### config.mk
export PLATFORM = asap7
export DESIGN_NAME = stopwatch_ctrl_flat
export DESIGN_NICKNAME = d
export VERILOG_FILES = /design/src/rtl/stopwatch_ctrl_if.sv /design/src/rtl/stopwatch_ctrl.sv /design/src/flat_wrapper.sv
export SDC_FILE = /design/constraint.sdc
export NUM_CORES = 1
export LEC_CHECK = 0
export ABC_AREA = 1
export BUFFER_PORTS_ARGS = -buffer_cell BUFx2_ASAP7_75t_R
export CAP_MARGIN = 10
export CORE_MARGIN = 3
export CORE_UTILIZATION = 40
export CORNER = TC
export CTS_CLUSTER_DIAMETER = 40
export DETAILED_ROUTE_END_ITERATION = 7
export GPL_ROUTABILITY_DRIVEN = 1
export GPL_TIMING_DRIVEN = 0
export PLACE_DENSITY_LB_ADDON = 0.25
export SYNTH_ARGS = -nofsm -noshare
export SYNTH_HDL_FRONTEND = slang
export SYNTH_SLANG_ARGS = --single-unit
### constraint.sdc
# times in ps, capacitances in fF
create_clock -name CLK -period 327 [get_ports CLK]
set_input_delay 16.35 -clock CLK [delete_from_list [all_inputs] [get_ports CLK]]
set_output_delay 16.35 -clock CLK [all_outputs]
set_load 10 [all_outputs]
### src/rtl/stopwatch_ctrl_if.sv
// rtl/stopwatch_ctrl_if.sv - key inputs and control outputs of the stopwatch front end
interface stopwatch_ctrl_if;
  logic KEY_SS;
  logic KEY_CLR;
  logic EN1HZ;
  logic CLR;
  logic RUNNING;

  modport master (
    output KEY_SS,
    output KEY_CLR,
    input  EN1HZ,
    input  CLR,
    input  RUNNING
  );

  modport slave (
    input  KEY_SS,
    input  KEY_CLR,
    output EN1HZ,
    output CLR,
    output RUNNING
  );
endinterface

### src/rtl/stopwatch_ctrl.sv
// rtl/stopwatch_ctrl.sv - key debounce, start/stop FSM and 1 Hz prescaler
module stopwatch_ctrl #(
  parameter int DIV        = 50_000_000,
  parameter int DEB_CYCLES = 1_000_000
) (
  input logic             CLK,
  input logic             RST,
  stopwatch_ctrl_if.slave sw
);

  localparam int PW = $clog2(DIV);
  localparam int DW = $clog2(DEB_CYCLES + 1);
  localparam logic [PW-1:0] P_LAST = PW'(DIV - 1);
  localparam logic [DW-1:0] D_LAST = DW'(DEB_CYCLES - 1);

  typedef enum logic {ST_STOP, ST_RUN} state_t;

  // bit 0 = START/STOP, bit 1 = CLEAR
  logic [1:0]    raw;
  logic [1:0]    sync1;
  logic [1:0]    sync2;
  logic [1:0]    stable;
  logic [1:0]    press;
  logic [DW-1:0] deb_cnt [2];

  state_t        state;
  state_t        state_nxt;
  logic [PW-1:0] presc;
  logic [PW-1:0] presc_nxt;
  logic          en_nxt;
  logic          clr_nxt;
  logic          en_q;
  logic          clr_q;

  assign raw = {sw.KEY_CLR, sw.KEY_SS};

  // A press pulse is emitted exactly when stable falls, i.e. stable was 1 at acceptance
  always_ff @(posedge CLK or negedge RST) begin
    if (!RST) begin
      sync1      <= 2'b11;
      sync2      <= 2'b11;
      stable     <= 2'b11;
      press      <= 2'b00;
      deb_cnt[0] <= '0;
      deb_cnt[1] <= '0;
    end else begin
      sync1 <= raw;
      sync2 <= sync1;
      for (int i = 0; i < 2; i++) begin
        press[i] <= 1'b0;
        if (sync2[i] == stable[i]) begin
          deb_cnt[i] <= '0;
        end else if (deb_cnt[i] == D_LAST) begin
          stable[i]  <= sync2[i];
          deb_cnt[i] <= '0;
          press[i]   <= stable[i];
        end else begin
          deb_cnt[i] <= deb_cnt[i] + DW'(1);
        end
      end
    end
  end

  always_ff @(posedge CLK or negedge RST) begin
    if (!RST) state <= ST_STOP;
    else      state <= state_nxt;
  end

  always_comb begin
    state_nxt = state;
    if (press[1])      state_nxt = ST_STOP;
    else if (press[0]) state_nxt = (state == ST_RUN) ? ST_STOP : ST_RUN;
  end

  // Terminal count is judged on the current state, so a stop in the same cycle still fires EN1HZ
  always_comb begin
    en_nxt    = 1'b0;
    clr_nxt   = press[1];
    presc_nxt = presc;
    if (press[1]) begin
      presc_nxt = '0;
    end else if (state == ST_RUN) begin
      if (presc == P_LAST) begin
        presc_nxt = '0;
        en_nxt    = 1'b1;
      end else begin
        presc_nxt = presc + PW'(1);
      end
    end
  end

  always_ff @(posedge CLK or negedge RST) begin
    if (!RST) begin
      presc <= '0;
      en_q  <= 1'b0;
      clr_q <= 1'b0;
    end else begin
      presc <= presc_nxt;
      en_q  <= en_nxt;
      clr_q <= clr_nxt;
    end
  end

  assign sw.EN1HZ   = en_q;
  assign sw.CLR     = clr_q;
  assign sw.RUNNING = (state == ST_RUN);

endmodule

### src/flat_wrapper.sv
// flat-port wrapper written by rule: the top's interface ports become plain ports
module stopwatch_ctrl_flat 
#(
  parameter int DIV        = 50_000_000,
  parameter int DEB_CYCLES = 1_000_000
)
  (CLK, RST, sw_KEY_SS, sw_KEY_CLR, sw_EN1HZ, sw_CLR, sw_RUNNING);
  stopwatch_ctrl_if sw_i ();
  input logic CLK;
  input logic RST;
  input wire logic [$bits(sw_i.KEY_SS)-1:0] sw_KEY_SS;
  input wire logic [$bits(sw_i.KEY_CLR)-1:0] sw_KEY_CLR;
  output wire logic [$bits(sw_i.EN1HZ)-1:0] sw_EN1HZ;
  output wire logic [$bits(sw_i.CLR)-1:0] sw_CLR;
  output wire logic [$bits(sw_i.RUNNING)-1:0] sw_RUNNING;
  assign sw_i.KEY_SS = sw_KEY_SS;
  assign sw_i.KEY_CLR = sw_KEY_CLR;
  assign sw_EN1HZ = sw_i.EN1HZ;
  assign sw_CLR = sw_i.CLR;
  assign sw_RUNNING = sw_i.RUNNING;
  stopwatch_ctrl #(.DIV(DIV), .DEB_CYCLES(DEB_CYCLES)) u_core (.CLK(CLK), .RST(RST), .sw(sw_i));
endmodule
==> results.sh, run 1 <==
export IMPL_ir_drop_mv=2.09
export IMPL_cts_buffers=9
export IMPL_routed_wirelength_mm=1.18
export IMPL_initial_core_util_pct=41.2
export IMPL_viasPerCell=6.21
export IMPL_cts_resized=0
export IMPL_clockPowerShare_pct=50.9
export IMPL_final_core_util_pct=46.9
export IMPL_outcome="finished clean"
export IMPL_fin_hold_ws_ps=11.5
export IMPL_dr_total_vias=4529
export IMPL_detail_route_wl_per_cell_um=1.61
export IMPL_final_common_cell="NOR2x1"
export IMPL_grt_usage_pct=4.05
export IMPL_r2r_slack_ps=39
export IMPL_p_leak_uw=0.0525
export IMPL_place_congestion=0.572
export IMPL_grt_pass1_vias=4432
export IMPL_hold_buffers=12
export IMPL_avgSynthCellArea_um2=0.136
export IMPL_cp_depth=6
export IMPL_fin_tns_setup_ps=0
export IMPL_synth_area_leaders="DFFASRHQNx1, NOR2x1, NAND2x1, NAND3x1, INVx1"
export IMPL_cp_required_ps=371
export IMPL_drv_slew=0
export IMPL_cts_post_setup_buffers_inserted=0
export IMPL_grt_pass1_wl_mm=2.02
export IMPL_drc_errors=0
export IMPL_tightest_slew_ps=177
export IMPL_area_growth_pct=13.8
export IMPL_crit_path_end_kind="register"
export IMPL_ys_warnings_count=1
export IMPL_rows=48
export IMPL_drt_iter0_drc=57
export IMPL_netlist_instances=522
export IMPL_cts_tree="done"
export IMPL_synth_seq_area_share_pct=41.1
export IMPL_netSwitchingFraction_pct=30.7
export IMPL_cts_clk_slew_worst_paths_ps=24
export IMPL_dp_hpwl_um=900
export IMPL_critPathMaxFanout=8
export IMPL_crit_top_cell="NOR2x2"
export IMPL_cts_buffer_depth=2
export IMPL_p_sw_uw=117
export IMPL_clock_skew_ps=4.22
export IMPL_critical_path_class="register to register"
export IMPL_slowest_delay_ps=81
export IMPL_nets=632
export IMPL_p_comb_share_pct=7.1
export IMPL_core_um2=172
export IMPL_ctsHtreeMaxLevel=3
export IMPL_fin_crit_sh_pct=88.0
export IMPL_final_cell_mix="NOR2x1, DFFASRHQNx1, TIEHIx1, INVx1, NAND2x1"
export IMPL_seqPwrFrac_pct=42.0
export IMPL_intPower_uw=263
export IMPL_hold_path_class="input pin to asynchronous set/reset pin"
export IMPL_synthesis_area_um2=71.0
export IMPL_yosysUniqueCellTypes=28
export IMPL_path_buf_inv=0
export IMPL_relSlewSlack_pct=44.7
export IMPL_ant_nets=0
export IMPL_ys_ff_latch=77
export IMPL_p_per_area_mw_per_mm2=4710
export IMPL_drive_gt1_share_pct=15.2
export IMPL_clock_latency_ps=63
export IMPL_dp_cells=701
export IMPL_rsz0062_at_grt="no"
export IMPL_floorplan_die_area_um2=373
export IMPL_grt_max_degree=41
export IMPL_drt_pass1_iterations=3
export IMPL_fmax_mhz=3480
export IMPL_clock_sinks=77
export IMPL_portBuffers=6
export IMPL_diodes=0
export IMPL_grt_overflow_total=0
export IMPL_synth_top_area_share_pct=41.1
export IMPL_cts_root_buffer="BUFx4"
export IMPL_yosysTopAreaCell="DFFASRHQNx1"
export IMPL_crit_arrival_ps=331
export IMPL_setup_worst_path_start_class="register"
export IMPL_slowest_stage="DFFASRHQNx1"
export IMPL_final_cells=729
export IMPL_path_delay_family="simple AND/OR/NAND/NOR gates"
export IMPL_worst_r2r_cell_count=6
export IMPL_finalSetupViolCount=0
export IMPL_finalHoldViolations=0
export IMPL_die_h_um=19.3
export IMPL_p_total_uw=380
export IMPL_period_minus_slack_ps=288
export IMPL_crit_start="u_core.presc[0]"
export IMPL_drv_cap=0
export IMPL_io_pins=7
export IMPL_cp_cell_sequence="NOR2x2, NAND2x2, NOR2x2, NAND3x2, OAI21x1, AOI21x1"
export IMPL_die_width_um=19.3
export IMPL_rr_startpoint="u_core.presc[0]"
through the flow:
stage	instance area, µm²	setup WS [ps]
floorplan	74.3	63.8
global placement	77.5	43.4
detailed placement	78.0	40.6
CTS	80.7	38.5
global route	80.7	23.3
finish	80.7	39.2
logic make-up after synthesis:
family | count (synthesis) | share of synthesized area (%)
buffers and inverters | 84 | 5.48
flip-flops | 77 | 41.1
XOR/XNOR | 11 | 2.49
other | 1 | 0.0616
AND/OR/NAND/NOR | 270 | 38.4
AO/OA/AOI/OAI | 79 | 12.4
flip-flops by register name, summed over array words and instances, names as in the netlist:
signal / flops
u_core.deb_cnt: 40
u_core.presc: 26
u_core.press: 2
u_core.stable: 2
u_core.sw.CLR: 1
u_core.sw.EN1HZ: 1
u_core.sw.RUNNING: 1
u_core.sync1: 2
u_core.sync2: 2
final timing paths:
kind	end
setup / recovery	u_core.presc[22]
hold / removal	u_core.presc[5]
setup reg to reg	u_core.presc[22]
hold reg to reg	u_core.sync2[1]
max in group asynchronous	u_core.deb_cnt[13]
min in group CLK	u_core.sync1[1]
metal layers:
layer  vias up  wire [µm]  track usage (%)
M5           0         18             1.13
M1        1808          -                -
M4          16         62            0.988
M2        2582        484             9.01
M3         123        610             8.42
M7           -          0                0
M6           0          0                0
synth_stat cells:
library cell / number
NOR2x1: 91
XOR2x2: 8
INVx1: 76
NOR2x2: 5
AO32x1: 1
OR4x1: 1
AND2x2: 24
AND4x1: 15
DFFASRHQNx1: 77
NAND3x1: 24
NOR3x1: 12
AOI21x1: 26
AO21x1: 17
OR3x1: 6
AOI211x1: 2
OA21x2: 7
INVx2: 3
NAND3x2: 1
AND2x4: 1
XNOR2x2: 3
BUFx3: 2
NAND2x2: 4
NAND2x1: 56
OAI21x1: 25
BUFx2: 3
AND3x1: 30
TIEHIx1: 1
AOI221x1: 1
power groups by stage:
| stage | clock, µW | combinational [µW] | sequential, µW |
|---|---|---|---|
| after floorplan | 0 | 15.3 | 165 |
| after global placement | 0 | 22.5 | 165 |
| after detailed placement | 0 | 24.4 | 165 |
| after CTS | 199 | 26.9 | 160 |
| after global routing | 209 | 29.0 | 160 |
| final | 194 | 26.8 | 160 |
worst min-delay path, stage by stage:
cell    delay, ps
BUFx2          13
BUFx2          15
BUFx2          16
BUFx3          18
BUFx24         26
area by class of cell:
type                            instances  area, µm²
Sequential cell                        77       29.2
Fill cell                             881       91.4
Timing Repair Buffer                   19       1.76
Tap cell                               96       2.80
Inverter                               79       3.50
Clock buffer                           14       1.72
Clock inverter                          2      0.160
Tie cell                               77       3.37
Multi-Input combinational cell        360       37.8
Buffer                                  5      0.394
No activity file was read; power rests on OpenSTA's default activity.
==> inputs of run 2 (changes only) <==
Settings changed: REMOVE_ABC_BUFFERS from default to 1.
==> run 2 against run 1 <==
Compared with the run above: critical path depth did not move; critical path type unchanged; hold slack worse by 0.19 ps; register-to-register slack worse by 2 ps; global-route usage hardly changed; clock skew up 1.2 ps; core utilization barely moved; largest cell class unchanged; cell count unchanged; highest routed layer unchanged.
==> results.sh, run 2 (synthesis gave the netlist of run 1 again) <==
export IMPL_core_um2=172
export IMPL_p_leak_uw=0.0526
export IMPL_relSlewSlack_pct=51.8
export IMPL_rr_startpoint="u_core.presc[0]"
export IMPL_drive_gt1_share_pct=15.2
export IMPL_grt_pass1_vias=4258
export IMPL_setup_worst_path_start_class="register"
export IMPL_clock_skew_ps=5.43
export IMPL_tightest_slew_ps=154
export IMPL_finalSetupViolCount=0
export IMPL_drt_pass1_iterations=2
export IMPL_path_delay_family="simple AND/OR/NAND/NOR gates"
export IMPL_layout_setup_ws_ps=37.5
export IMPL_critPathMaxFanout=8
export IMPL_cts_tree="done"
export IMPL_fmax_mhz=3450
export IMPL_io_pins=7
export IMPL_crit_path_end_kind="register"
export IMPL_crit_top_cell="NOR2x2"
export IMPL_outcome="finished clean"
export IMPL_grt_overflow_total=0
export IMPL_reg_top3="u_core.deb_cnt x40, u_core.presc x26"
export IMPL_crit_arrival_ps=335
export IMPL_drt_iter0_drc=67
export IMPL_cts_buffers=9
export IMPL_hold_path_class="input pin to asynchronous set/reset pin"
export IMPL_place_congestion=0.563
export IMPL_drv_cap=0
export IMPL_r2r_slack_ps=37
export IMPL_clock_sinks=77
export IMPL_die_width_um=19.3
export IMPL_fin_tns_setup_ps=0
export IMPL_dp_hpwl_um=904
export IMPL_drv_slew=0
export IMPL_final_cell_mix="NOR2x1, DFFASRHQNx1, TIEHIx1, INVx1, NAND2x1"
export IMPL_top_register="u_core.deb_cnt"
export IMPL_cp_cell_sequence="NOR2x2, NAND2x2, NOR2x2, NAND3x2, OAI21x1, AOI21x1"
export IMPL_nets=632
export IMPL_critical_path_class="register to register"
export IMPL_fin_hold_ws_ps=11.3
export IMPL_rows=48
export IMPL_die_h_um=19.3
export IMPL_grt_max_degree=44
export IMPL_ant_nets=0
export IMPL_diodes=0
export IMPL_clock_latency_ps=67
export IMPL_worst_r2r_cell_count=6
export IMPL_ctsHtreeMaxLevel=3
export IMPL_routed_wirelength_mm=1.19
export IMPL_dr_total_vias=4486
export IMPL_finalHoldViolations=0
export IMPL_cp_required_ps=373
export IMPL_detail_route_wl_per_cell_um=1.63
export IMPL_period_minus_slack_ps=290
export IMPL_largest_reg_flops=40
export IMPL_cts_root_buffer="BUFx4"
export IMPL_drc_errors=0
export IMPL_grt_usage_pct=4.02
export IMPL_initial_core_util_pct=41.2
export IMPL_ir_drop_mv=2.36
export IMPL_fin_crit_sh_pct=88.5
export IMPL_cp_depth=6
export IMPL_rsz0062_at_grt="no"
export IMPL_portBuffers=6
export IMPL_slowest_delay_ps=81
export IMPL_final_common_cell="NOR2x1"
export IMPL_cts_buffer_depth=2
export IMPL_path_buf_inv=0
export IMPL_floorplan_die_area_um2=373
export IMPL_p_per_area_mw_per_mm2=4670
export IMPL_viasPerCell=6.15
export IMPL_grt_pass1_wl_mm=1.99
export IMPL_cts_clk_slew_worst_paths_ps=29
export IMPL_rr_endpoint="u_core.presc[22]"
export IMPL_cts_resized=0
export IMPL_pre_cts_ws_ps=3.57
export IMPL_area_growth_pct=13.7
export IMPL_slowest_stage="DFFASRHQNx1"
run 2: changes by cell type in the layout (fill, tap and decap cells not counted), sizes merged:
cell	previous run	this run
BUF	38	35
INV	81	84
run 2: timing repair:
| item | 4_1_cts | 5_1_grt |
|---|---|---|
| setup buffers | 0 | 5 |
| setup endpoints to repair | 0 | 1 |
| hold buffers | 12 | 0 |
| hold endpoints to repair | 36 | 0 |
run 2: worst max path at each step:
stage / from / end
floorplan: u_core.press[1] / u_core.presc[15]
global placement: u_core.press[1] / u_core.presc[15]
detailed placement: u_core.press[1] / u_core.presc[15]
CTS: u_core.press[1] / u_core.presc[15]
global route: u_core.presc[0] / u_core.presc[22]
finish: u_core.presc[0] / u_core.presc[22]
run 2: worst register-to-register path: cells and delay by family, from the launching register on:
family,cells,stage delay (ps)
simple gates,4,118
compound gates,2,72
flops,1,81
run 2: per-layer routing:
layer / track usage, % / routed length, µm / vias to the layer above
M1: - / - / 1808
M2: 9.00 / 500 / 2544
M3: 8.33 / 611 / 120
M4: 0.925 / 54 / 14
M5: 1.16 / 18 / 0
M6: 0 / 0 / 0
M7: 0 / 0 / -
run 2: power by group:
group | leakage, µW | internal, µW | switching [µW]
sequential | 0.0110 | 157 | 2.16
clock | 0.00222 | 79.5 | 111
combinational | 0.0393 | 7.60 | 19.1
run 2: area by class of cell:
type,instances,area [µm²]
Timing Repair Buffer,24,2.20
Tap cell,96,2.80
Multi-Input combinational cell,360,37.8
Fill cell,898,91.5
Inverter,79,3.50
Clock buffer,11,1.27
Tie cell,77,3.37
Clock inverter,5,0.525
Sequential cell,77,29.2
run 2: stage by stage:
stage	cells	utilization (%)	cell area [µm²]	total power [µW]
after detailed placement	696	45.1	77.6	189
after global placement	695	44.8	77.1	187
after floorplan	593	-	73.9	180
after CTS	724	46.6	80.3	380
final	729	46.9	80.7	377
after global routing	729	46.9	80.7	391
